File: src/rtl/life_sequencer.sv
// Generation sequencer for a Game-of-Life frame engine: paces INIT/UPDATE/COPY
// phases against vsync. Optional per-phase watchdog enabled by LIFE_SEQ_WATCHDOG_EN.
module life_sequencer #(
  parameter int WDOG_CYCLES = 65535,
  parameter int GEN_W       = 16
) (
  input  logic             clk,
  input  logic             rst_n,
  input  logic             vsync,
  input  logic             run,
  input  logic             step,
  input  logic             randomize,
  input  logic [2:0]       rate,
  output logic             init_start,
  output logic             update_start,
  output logic             copy_start,
  input  logic             init_done,
  input  logic             update_done,
  input  logic             copy_done,
  output logic [1:0]       phase,
  output logic             busy,
  output logic [GEN_W-1:0] gen_count,
  output logic             wdog_err
);

  typedef enum logic [1:0] {
    IDLE   = 2'd0,
    INIT   = 2'd1,
    UPDATE = 2'd2,
    COPY   = 2'd3
  } state_e;

  state_e     state, state_next;
  logic       vsync_q;
  logic       tick;
  logic       boot_pend;
  logic       step_pend;
  logic [2:0] frame_cnt;
  logic       launch;
  logic       timeout;

  // The counter must be able to hold WDOG_CYCLES-1, so at least one bit.
  if (WDOG_CYCLES < 2) begin : g_wdog_range
    $error("life_sequencer: WDOG_CYCLES must be at least 2");
  end

  assign tick  = vsync & ~vsync_q;
  assign phase = state;
  assign busy  = (state != IDLE);

  // NOTE: every signal written here gets a default first, so no path can
  // leave it unassigned and infer a latch.
  always_comb begin
    state_next = state;
    launch     = 1'b0;
    case (state)
      IDLE: begin
        if (boot_pend) begin
          state_next = INIT;
        end else if (tick && (run ? (frame_cnt >= rate) : step_pend)) begin
          launch     = 1'b1;
          state_next = randomize ? INIT : UPDATE;
        end
      end
      INIT:    if (init_done)   state_next = IDLE;
      UPDATE:  if (update_done) state_next = COPY;
      COPY:    if (copy_done)   state_next = IDLE;
      default: state_next = IDLE;
    endcase
    if (timeout) state_next = IDLE;
  end

  // NOTE: sequential state uses non-blocking assignments so every register
  // samples the pre-edge value of the others, independent of statement order.
  always_ff @(posedge clk or negedge rst_n) begin
    if (!rst_n) begin
      state        <= IDLE;
      vsync_q      <= 1'b1;
      boot_pend    <= 1'b1;
      step_pend    <= 1'b0;
      frame_cnt    <= '0;
      gen_count    <= '0;
      init_start   <= 1'b0;
      update_start <= 1'b0;
      copy_start   <= 1'b0;
    end else begin
      state        <= state_next;
      vsync_q      <= vsync;
      // Reset always lands in IDLE, so the forced boot launch happens on this first edge.
      boot_pend    <= 1'b0;
      init_start   <= (state_next == INIT)   && (state != INIT);
      update_start <= (state_next == UPDATE) && (state != UPDATE);
      copy_start   <= (state_next == COPY)   && (state != COPY);

      if (run || launch) begin
        step_pend <= 1'b0;
      end else if (step && (state == IDLE)) begin
        step_pend <= 1'b1;
      end

      if ((state == IDLE) && tick) begin
        frame_cnt <= launch ? 3'd0 : frame_cnt + 3'd1;
      end

      if ((state == COPY) && copy_done) begin
        gen_count <= gen_count + 1'b1;
      end else if ((state == INIT) && init_done) begin
        gen_count <= '0;
      end
    end
  end

`ifdef LIFE_SEQ_WATCHDOG_EN
  localparam int WDOG_W = $clog2(WDOG_CYCLES);

  logic [WDOG_W-1:0] wdog_cnt;
  logic              phase_done;
  logic              wdog_q;

  always_comb begin
    phase_done = 1'b0;
    case (state)
      INIT:    phase_done = init_done;
      UPDATE:  phase_done = update_done;
      COPY:    phase_done = copy_done;
      default: phase_done = 1'b0;
    endcase
  end

  // A done arriving on the last allowed cycle still wins over the timeout.
  assign timeout = (state != IDLE) && !phase_done &&
                   (wdog_cnt == WDOG_W'(WDOG_CYCLES - 1));

  always_ff @(posedge clk or negedge rst_n) begin
    if (!rst_n) begin
      wdog_cnt <= '0;
      wdog_q   <= 1'b0;
    end else begin
      if (state_next != state) begin
        wdog_cnt <= '0;
      end else if (state != IDLE) begin
        wdog_cnt <= wdog_cnt + 1'b1;
      end
      if (timeout) wdog_q <= 1'b1;
    end
  end

  assign wdog_err = wdog_q;
`else
  assign timeout  = 1'b0;
  assign wdog_err = 1'b0;
`endif

endmodule

File: config.mk
export PLATFORM = asap7
export DESIGN_NAME = life_sequencer
export DESIGN_NICKNAME = d
export VERILOG_FILES = /design/src/rtl/life_sequencer.sv
export SDC_FILE = /design/constraint.sdc
export NUM_CORES = 1
export LEC_CHECK = 0
export BUFFER_PORTS_ARGS = -buffer_cell BUFx2_ASAP7_75t_R
export CAP_MARGIN = 20
export CORE_MARGIN = 1
export CORE_UTILIZATION = 55
export CORNER = BC
export CTS_BUF_LIST = BUFx2_ASAP7_75t_R BUFx4_ASAP7_75t_R BUFx8_ASAP7_75t_R
export CTS_CLUSTER_DIAMETER = 20
export DETAILED_ROUTE_END_ITERATION = 16
export PLACE_DENSITY = 0.81
export SETUP_SLACK_MARGIN = 2.0
export SYNTH_ARGS = -nofsm -noshare
export SYNTH_HDL_FRONTEND = slang
export SYNTH_SLANG_ARGS = --single-unit
File: constraint.sdc
# times in ps, capacitances in fF
create_clock -name clk -period 270 [get_ports clk]
set_input_delay 40.5 -clock clk [delete_from_list [all_inputs] [get_ports clk]]
set_output_delay 40.5 -clock clk [all_outputs]
set_load 2 [all_outputs]
== Yosys cells after proc, flatten, opt, wreduce, memory -nomap -nowiden ==
Index checks and enable logic that the tools add are counted.
Storage, ports and cells
  register bits after elaboration: 27
  bits of input ports: 12
  logic and storage cells: 52
Operators by class
  add/subtract/negate cells: 2
  order comparisons: 1
  equal/unequal tests: 9
  muxes and demuxes: 16
  bitwise logic cells: 2
  reduce and logical (&&, ||, !) cells: 13
Operator list (count)
  two-way mux 16 bit: 2
  adder 16 x 1 -> 16 bit, second input constant: 1
  two-way mux 2 bit: 6
  equality test 2 bit, second input constant: 4
  logical AND 1 bit: 8
  case mux 2 bit (4 select lines): 1
  two-way mux 1 bit: 6
  nonzero test 2 bit: 3
  equality test 2 x 1 -> 1 bit, second input constant: 2
  != test 2 bit, second input constant: 2
  adder 3 x 1 -> 3 bit, second input constant: 1
  >= comparator 3 bit: 1
  two-way mux 3 bit: 1
  zero test 2 bit: 1
  != test 2 x 1 -> 1 bit, second input constant: 1
  AND 1 bit: 1
  logical OR 1 bit: 1
  inverter 1 bit: 1

== Logic depth before layout (Yosys ltp) ==
Gate-level depths: netlist of the first run.
  depth after elaboration: 8
  gate-level depth with buffers: 6

== Worst setup path after synthesis of the first run ==
OpenSTA, ideal clock, no wires.
  kind: register -> register
  start point: reg gen_count[2]
  end point: reg gen_count[10]
  setup time: 15.4 ps
  arrival time: 188.5 ps
  required time: 254.6 ps
  path slack: 66.1 ps
  stages on the path, launching flop included: 6
  path buffers: 1
  path through: DFFASRHQNx1 OR5x2 OR5x1 BUFx6f OR4x1 AOI211x1
On the way
  longest elaborated chain between the ends: 2
RTL lines
  from (decl): line 22  | output logic [GEN_W-1:0] gen_count,
  from (signal assigned): line 106  | gen_count <= gen_count + 1'b1;
  adder 16 x 1 -> 16 bit: line 106
  two-way mux 16 bit: line 105  | if ((state == COPY) && copy_done) begin
Every way passes these cells.
A chain may end at the register's enable or synchronous reset.

== Worst setup path in the final report of the first run ==
Same ends and word-level chain as after synthesis.

==> impl_metrics.yaml, run 1 <==
critical_path:
  start_kind: "flip-flop"
  crit_chain: "OR5x2 -> OR5x1 -> OR4x1 -> AOI211x1"
  path_delay_family: "simple AND/OR/NAND/NOR gates"
  max_stage_delay_ps: 60
  reg2reg_from: "gen_count[2]"
  cp-end-kind: "flip-flop"
  setup.worst_path.start: "gen_count[2]"
  crit_slowest_cell: "OR5x1"
  worstPathArrival_ps: 251
  path_class: "reg2reg"
  reg2reg_depth: 4
  path_buf_inv: 0
  path_max_fanout: 9
  cp.depth: 4
  critPathRequiredTime_ps: 294
detailed_routing:
  route.detailed.drc: 0
  drtIter0Drc: 39
  vias: 1660
  routed_wl_um: 410
  via_per_inst: 6.17
  drtPass1Iterations: 2
  ant_nets: 0
  avgRoutedWirePerCell_um: 1.52
worst_hold_path:
  hp-start: "update_done"
  hold_class: "in2reg"
  hold-path-cell-count: 2
place:
  place_area_um2: 26.9
  dp_hpwl_um: 319
  gp_congestion: 0.508
  io_buffers: 33
layout:
  utilization_pct: 69.0
  synthToLayoutAreaGrowth_pct: 19.9
  mostFrequentLayoutCell: "BUFx2"
  n_antenna_cell: 0
  n_fill_cell: 219
  fin_area_um2: 27.3
  final_cell_mix: "BUFx2, INVx1, DFFASRHQNx1, TIEHIx1"
  fin_nets: 236
  drive_above_1_share_pct: 33.2
yosys:
  yosysUniqueCellTypes: 29
  synthesis.instances: 167
  syn-cell-area_um2: 22.8
  synthSimpleGateAreaFrac_pct: 22.4
  synth-seq-cells: 27
  ys.warnings.count: 1
  synth.avg_cell_area_um2: 0.136
  yosysSeqAreaShare_pct: 45.0
  synth_fa_ha_area_share_pct: 0
  synth_comb_area_leader: "simple AND/OR/NAND/NOR gates"
  synth_compound_area_share_pct: 21.7
  synthXorXnorAreaFrac_pct: 2.11
sta:
  rsz0062_at_grt: "false"
  clock_skew_ps: 4.25
  fmax_mhz: 4410
  slew_headroom_pct: 71.7
  period_minus_slack_ps: 227
  hold_viol_final: 0
  worst_slew_pin_slew_ps: 90.5
  tns_ps: 0
  finalSetupViolCount: 0
  fin_crit_sh_pct: 84.0
  finalMaxSlewViolations: 0
  hold_ws_ps: 7.91
clocking:
  cts_buffers: 3
  clockRootBuffer: "BUFx2"
  cts_resized: 0
  clock_sinks: 27
  tritoncts: "built"
  clkTransAtPathRegs_ps: 35
  htreeDepth: 1
  ctsHoldBuffers: 1
  postCtsSetupRepairBufs: 0
  clkLatencyLatePin_ps: 38
  clockBufferDepth: 2
floorplanning:
  io_pins: 35
  initial_core_util_pct: 57.5
  die_h_um: 8.43
  coreArea_um2: 39.6
  die_w_um: 8.43
  dieArea_um2: 71.1
  rows: 23
pwr:
  vdd_drop_max_mv: 5.19
  p_int_uw: 284
  power.total_uw: 492
  power_density_mw_per_mm2: 18000
  comb_power_share_pct: 44.7
  seq_power_share_pct: 42.8
  power_leakage_uw: 0.0125
  switching_share_pct: 42.3
  p_sw_uw: 208
  p_clk_share_pct: 12.5
flow_run:
  max-cap-violations: 0
grt:
  grt_use_total_pct: 7.41
  grt_pass1_wl_um: 678
  grt-ovfl-total: 0
  grt_max_degree: 28
  grt_pass1_vias: 1621
outcome:
  status: "complete, no violations"
state kept, by name, indices dropped and copies added (netlist names):
register,flops
frame_cnt,3
phase,2
vsync_q,1
update_start,1
boot_pend,1
gen_count,16
step_pend,1
init_start,1
copy_start,1
worst reg2reg max path, delay by kind of cell (launching register included):
family           cells  stage delay [ps]
AND/OR/NAND/NOR      3              146
flip-flops           1               58
AO/OA/AOI/OAI        1               11
cells by family after synthesis:
logic type,count (synthesis)
buf+inv,36
simple gates,53
other cells,2
compound gates,46
flops,27
xor+xnor,3
metrics by stage:
| step | instances | setup slack (ps) |
|---|---|---|
| after global routing | 269 | 35.8 |
| after detailed placement | 264 | 48.4 |
| after global placement | 264 | 51.4 |
| after floorplan | 194 | 66.1 |
| final | 269 | 43.3 |
| after CTS | 269 | 43.0 |
power groups by stage:
stage               logic, µW  clock network (µW)  registers [µW]
CTS                       221                62.0             211
global route              230                65.3             214
finish                    220                61.5             210
floorplan                 204                   0             186
global placement          218                   0             213
detailed placement        220                   0             214
synth_stat cells, drive strengths merged:
library cell  count  area, µm²
OR2               4      0.350
DFFASRHQN        27       10.2
AND3              7      0.612
BUF               9      0.744
AO21             14       1.22
TIEHI             1     0.0437
AOI211            1      0.175
OA31              1      0.219
NOR3              2      0.321
NAND2             6      0.525
TIELO             1     0.0437
NOR2              7      0.612
AOI21             1      0.117
OA211             5      0.583
OAI21             9       1.05
OR3               6      0.525
OR4               4      0.408
AND2              7      0.612
AND4              5      0.525
AO221             1      0.146
AND5              1      0.117
XNOR2             3      0.481
INV              27       1.18
OR5               4      0.481
OA21             14       1.43
path summary, 6_finish.rpt:
check / endpoint / slack [ps]
worst max-delay path: gen_count[10] / 43
worst min-delay path: copy_start / 8
worst max register to register: gen_count[10] / 43
worst min register to register: gen_count[9] / 47
max in group asynchronous: vsync_q / 216
min in group asynchronous: update_start / 10
cell type report:
cell class	instances	area, µm²	share of cell area, %
clock buffer	3	0.219	0.801
clock inverter	1	0.0583	0.214
inverter	27	1.18	4.33
multi-input combinational	102	10.5	38.5
sequential	27	10.2	37.5
tap	46	1.34	4.91
tie	29	1.27	4.65
timing repair buffer	34	2.48	9.08
metal layers:
layer / wire (µm) / global-route usage, %
M6: 0 / 0
M3: 206 / 15.5
M4: 41 / 2.58
M7: 0 / 0
M5: 14 / 2.14
M2: 147 / 16.0
No activity file was read; power rests on OpenSTA's default activity.
==> inputs of run 2 (changes only) <==
==> constraint.sdc (replaced) <==
# times in ps, capacitances in fF
create_clock -name clk -period 210 [get_ports clk]
set_input_delay 31.5 -clock clk [delete_from_list [all_inputs] [get_ports clk]]
set_output_delay 31.5 -clock clk [all_outputs]
set_load 2 [all_outputs]
==> run 2 against run 1 <==
  * Global-route usage increased by 0.99 points
  * Via count increased by 7.0%
  * Total power increased by 36%
  * Count of clock-buffer cells in the layout did not move
  * Die area unchanged
  * Fmax grew 13%
  * Register-to-register slack worse by 35 ps
==> impl_metrics.yaml, run 2 (synthesis gave the netlist of run 1 again) <==
detailed_routing:
  drtIter0Drc: 40
  avgRoutedWirePerCell_um: 1.58
  drtPass1Iterations: 3
  via_per_inst: 6.23
  vias: 1776
  routed_wl_um: 449
  route.detailed.drc: 0
  ant_nets: 0
pwr:
  switching_share_pct: 41.7
  seq_power_share_pct: 36.8
  comb_power_share_pct: 50.6
  power_leakage_uw: 0.0144
  vdd_drop_max_mv: 7.47
  power_density_mw_per_mm2: 23400
  p_clk_share_pct: 12.6
  p_sw_uw: 280
  p_int_uw: 392
clocking:
  cts_buffers: 3
  clock_sinks: 27
  clkLatencyLatePin_ps: 38
  clockRootBuffer: "BUFx2"
  htreeDepth: 1
  tritoncts: "built"
  clkTransAtPathRegs_ps: 34
  clockBufferDepth: 2
floorplanning:
  rows: 23
  die_w_um: 8.43
  io_pins: 35
  initial_core_util_pct: 57.5
  die_h_um: 8.43
  dieArea_um2: 71.1
  coreArea_um2: 39.6
sta:
  hold_viol_final: 0
  fin_crit_sh_pct: 95.9
  rsz0062_at_grt: "false"
  finalSetupViolCount: 0
  fin_ws_ps: 8.54
  worst_slew_pin_slew_ps: 94.3
  clock_skew_ps: 3.73
  fmax_mhz: 4960
  tns_ps: 0
  finalMaxSlewViolations: 0
  period_minus_slack_ps: 201
  slew_headroom_pct: 70.5
place:
  dp_hpwl_um: 353
  dp.cells: 276
  gp_congestion: 0.514
  place_ws_ps: 14.4
  io_buffers: 33
critical_path:
  path_class: "reg2reg"
  crit_slowest_cell: "DFFASRHQNx1"
  worstPathArrival_ps: 230
  path_max_fanout: 8
  path_buf_inv: 1
  crit_chain: "OR5x2 -> OR5x1 -> BUFx3 -> OR4x1 -> OAI21x1"
  max_stage_delay_ps: 54
  critPathRequiredTime_ps: 238
  path_delay_family: "simple AND/OR/NAND/NOR gates"
  start_kind: "flip-flop"
  cp-end-kind: "flip-flop"
layout:
  utilization_pct: 72.5
  seqCellArea_um2: 10.2
  n_fill_cell: 221
  mostFrequentLayoutCell: "BUFx2"
  fin_nets: 252
  largest_register_ffs: 16
  fin_cells: 285
  multi_input_area_um2: 10.5
  drive_above_1_share_pct: 37.7
  n_antenna_cell: 0
  final_cell_mix: "BUFx2, INVx1, DFFASRHQNx1, TIEHIx1"
  top_register: "gen_count"
  synthToLayoutAreaGrowth_pct: 26.0
grt:
  grt_pass1_wl_um: 747
  grt-ovfl-total: 0
  grt_use_total_pct: 8.40
  grt_max_degree: 28
  grt_pass1_vias: 1666
flow_run:
  max-cap-violations: 0
outcome:
  status: "complete, no violations"
worst_hold_path:
  hold_class: "in2reg"
run 2: final cells by class:
| class | count | share of cell area (%) |
|---|---|---|
| Timing Repair Buffer | 50 | 13.4 |
| Sequential cell | 27 | 35.7 |
| Tie cell | 29 | 4.42 |
| Multi-Input combinational cell | 102 | 36.7 |
| Clock inverter | 1 | 0.305 |
| Inverter | 27 | 4.12 |
| Clock buffer | 3 | 0.763 |
| Tap cell | 46 | 4.68 |
run 2: worst paths after layout:
kind / startpoint / to / slack, ps / cells past startpoint
max: gen_count[1] / gen_count[11] / 9 / 5
min: init_done / gen_count[10] / 11 / 4
max reg2reg: gen_count[1] / gen_count[11] / 9 / 5
min reg2reg: gen_count[10] / gen_count[10] / 52 / 1
max in group asynchronous: rst_n / vsync_q / 153 / 2
min in group asynchronous: rst_n / gen_count[6] / 11 / 2
run 2: power groups by stage:
stage	Clock [µW]	Combinational (µW)	Sequential [µW]
after floorplan	0	262	239
after global placement	0	333	250
after detailed placement	0	338	252
after CTS	86.2	340	247
after global routing	91.0	356	250
final	84.4	340	247
run 2: timing repair:
item,4_1_cts,5_1_grt
hold buffers,2,2
endpoints found under the hold margin,2,3
setup buffers,0,1
gates resized for setup,0,0
setup endpoints to repair,0,1
run 2: layer usage:
metal  wire, µm  track usage (%)  part of all wire (%)
M2          150             18.7                    33
M3          229             16.9                    51
M4           52             2.52                    12
M5           17             3.09                   3.8
M6            0                0                     0
M7            0                0                     0
run 2: per-stage QoR:
stage / cell area, µm² / hold slack (ps) / total power, µW
after floorplan: 23.9 / 5.71 / 501
after global placement: 28.0 / 34.6 / 583
after detailed placement: 28.0 / 34.7 / 591
after CTS: 28.4 / 0.160 / 674
after global routing: 28.7 / 8.88 / 697
final: 28.7 / 10.6 / 671
run 2: worst register-to-register path: cells and delay by family, from the launching register on:
family | cells | stage delay [ps]
AOI/OAI and AO/OA | 1 | 6
buffers and inverters | 1 | 22
and+or+nand+nor | 3 | 108
DFF | 1 | 54
==> inputs of run 3 (changes only) <==
--- a/config.mk
+++ b/config.mk
@@ -7,14 +7,18 @@
 export LEC_CHECK = 0
 export BUFFER_PORTS_ARGS = -buffer_cell BUFx2_ASAP7_75t_R
 export CAP_MARGIN = 20
+export CELL_PAD_IN_SITES_DETAIL_PLACEMENT = 0
+export CELL_PAD_IN_SITES_GLOBAL_PLACEMENT = 1
 export CORE_MARGIN = 1
-export CORE_UTILIZATION = 55
+export CORE_UTILIZATION = 45
 export CORNER = BC
 export CTS_BUF_LIST = BUFx2_ASAP7_75t_R BUFx4_ASAP7_75t_R BUFx8_ASAP7_75t_R
 export CTS_CLUSTER_DIAMETER = 20
 export DETAILED_ROUTE_END_ITERATION = 16
-export PLACE_DENSITY = 0.81
+export PLACE_DENSITY_LB_ADDON = 0.1
+export RECOVER_POWER = 25
 export SETUP_SLACK_MARGIN = 2.0
+export SLEW_MARGIN = 20
 export SYNTH_ARGS = -nofsm -noshare
 export SYNTH_HDL_FRONTEND = slang
 export SYNTH_SLANG_ARGS = --single-unit
==> run 3 against run 2 <==
  * Hold slack got worse by 7.6 ps
  * Sequential share of layout area increased by 0.073 points
  * Worst setup slack worse by 2.9 ps
  * Via count fell by 0.45%
  * Register-to-register slack worse by 3 ps
  * Cell area down 0.20%
  * Clock skew fell by 0.055 ps
  * Critical endpoint is now gen_count[10]
==> impl_metrics.yaml, run 3 (synthesis gave the netlist of run 1 again) <==
layout:
  multi_input_area_um2: 10.5
  mostFrequentLayoutCell: "BUFx2"
  largest_register_ffs: 16
  final_cell_mix: "BUFx2, INVx1, DFFASRHQNx1, TIEHIx1"
  synthToLayoutAreaGrowth_pct: 25.8
  fin_area_um2: 28.6
  top_register: "gen_count"
  n_fill_cell: 302
  drive_above_1_share_pct: 37.3
  fin_nets: 249
  n_antenna_cell: 0
  seqCellArea_um2: 10.2
detailed_routing:
  via_per_inst: 6.14
  routed_wl_um: 449
  avgRoutedWirePerCell_um: 1.56
  vias: 1768
  route.detailed.drc: 0
  ant_nets: 0
  drtIter0Drc: 10
  drtPass1Iterations: 2
critical_path:
  worstPathArrival_ps: 228
  crit_chain: "OR5x2 -> OR5x2 -> OR4x1 -> AOI211x1"
  r2r_slack_ps: 6
  reg2reg_from: "gen_count[4]"
  path_delay_family: "simple AND/OR/NAND/NOR gates"
  crit_path_frequent_cell: "OR5x2"
  max_stage_delay_ps: 55
  critPathRequiredTime_ps: 234
  path_buf_inv: 0
  reg2reg_depth: 4
  start_kind: "flip-flop"
  path_max_fanout: 9
  cp-end-kind: "flip-flop"
  crit_slowest_cell: "OR5x2"
  worstReg2RegEnd: "gen_count[10]"
  path_class: "reg2reg"
flow_run:
  max-cap-violations: 0
sta:
  hold_ws_ps: 3.02
  worst_slew_pin_slew_ps: 90.1
  slew_headroom_pct: 71.8
  period_minus_slack_ps: 204
  clock_skew_ps: 3.68
  finalMaxSlewViolations: 0
  rsz0062_at_grt: "false"
  tns_ps: 0
  fmax_mhz: 4890
  finalSetupViolCount: 0
  hold_viol_final: 0
  fin_crit_sh_pct: 97.3
clocking:
  clock_sinks: 27
  postCtsSetupRepairBufs: 0
  clkLatencyLatePin_ps: 37
  cts_buffers: 3
  clkTransAtPathRegs_ps: 33
  clockBufferDepth: 2
  tritoncts: "built"
  clockRootBuffer: "BUFx2"
  htreeDepth: 1
place:
  place_area_um2: 28.2
  dp_hpwl_um: 357
  io_buffers: 33
  gp_congestion: 0.560
worst_hold_path:
  hp-start: "vsync"
  min_to: "vsync_q"
  hold-path-cell-count: 2
  hold_class: "in2reg"
floorplanning:
  coreArea_um2: 49.7
  die_w_um: 9.11
  dieArea_um2: 83.0
  die_h_um: 9.11
  initial_core_util_pct: 45.8
  rows: 26
  io_pins: 35
pwr:
  p_sw_uw: 273
  switching_share_pct: 41.2
  power_leakage_uw: 0.0143
  comb_power_share_pct: 49.8
  vdd_drop_max_mv: 4.73
  seq_power_share_pct: 37.8
  p_int_uw: 390
  p_clk_share_pct: 12.4
  power_density_mw_per_mm2: 23200
grt:
  grt_pass1_wl_um: 730
  grt_max_degree: 28
  grt_pass1_vias: 1704
  grt_use_total_pct: 7.01
  grt-ovfl-total: 0
outcome:
  status: "complete, no violations"
[run 3: changes by cell type in the layout (fill, tap and decap cells not counted)]
cell and change:
BUFx2 -1, OR5x1 -1, BUFx3 -1, OR5x2 +1, INVx4 -1
[run 3: area by class of cell]
class	count	share of cell area (%)
tap	52	5.30
sequential	27	35.8
timing repair buffer	47	12.6
tie	29	4.43
clock buffer	4	1.02
multi-input combinational	102	36.8
inverter	27	4.13
[run 3: metrics by stage]
step           worst slack, ps  instances  utilization [%]  total power (µW)
6_report                  5.59        288             57.6               663
5_1_grt                   2.29        288             57.6               687
4_1_cts                   7.65        287             57.5               666
3_5_place_dp              6.59        282             56.7               585
3_3_place_gp              9.28        282             56.7               582
2_1_floorplan             6.10        194                -               501
[run 3: worst register-to-register path, stage delays in order (launching register included)]
cell and delay (ps):
DFFASRHQNx1 50, OR5x2 42, OR5x2 55, OR4x1 33, AOI211x1 11
[run 3: worst max path at each step]
stage / startpoint / end / slack [ps] / cells after the start
2_1_floorplan: gen_count[2] / gen_count[10] / 6 / 5
3_3_place_gp: gen_count[4] / gen_count[10] / 9 / 4
3_5_place_dp: gen_count[0] / gen_count[10] / 7 / 4
4_1_cts: gen_count[4] / gen_count[10] / 8 / 4
5_1_grt: gen_count[4] / gen_count[10] / 2 / 4
6_report: gen_count[4] / gen_count[10] / 6 / 4
[run 3: routing by layer]
metal | global-route usage [%] | wire [µm] | share of wire, % | up-vias
M7 | 0 | 0 | 0 | -
M6 | 0 | 0 | 0 | 0
M4 | 2.21 | 34 | 7.6 | 25
M5 | 2.42 | 20 | 4.5 | 0
M3 | 14.8 | 230 | 51 | 89
M2 | 14.6 | 164 | 37 | 980
M1 | - | - | - | 674
[run 3: power groups by stage]
stage	Combinational [µW]	Clock [µW]	Sequential, µW
3_3_place_gp	327	0	255
3_5_place_dp	329	0	256
2_1_floorplan	262	0	239
5_1_grt	345	88.1	255
4_1_cts	331	84.2	251
6_report	330	82.1	250
[run 3: what timing repair did]
action / CTS / global route
resized for setup: 1 / 0
setup endpoints to repair: 1 / 0
hold endpoints to repair: 1 / 1
hold buffers: 1 / 1
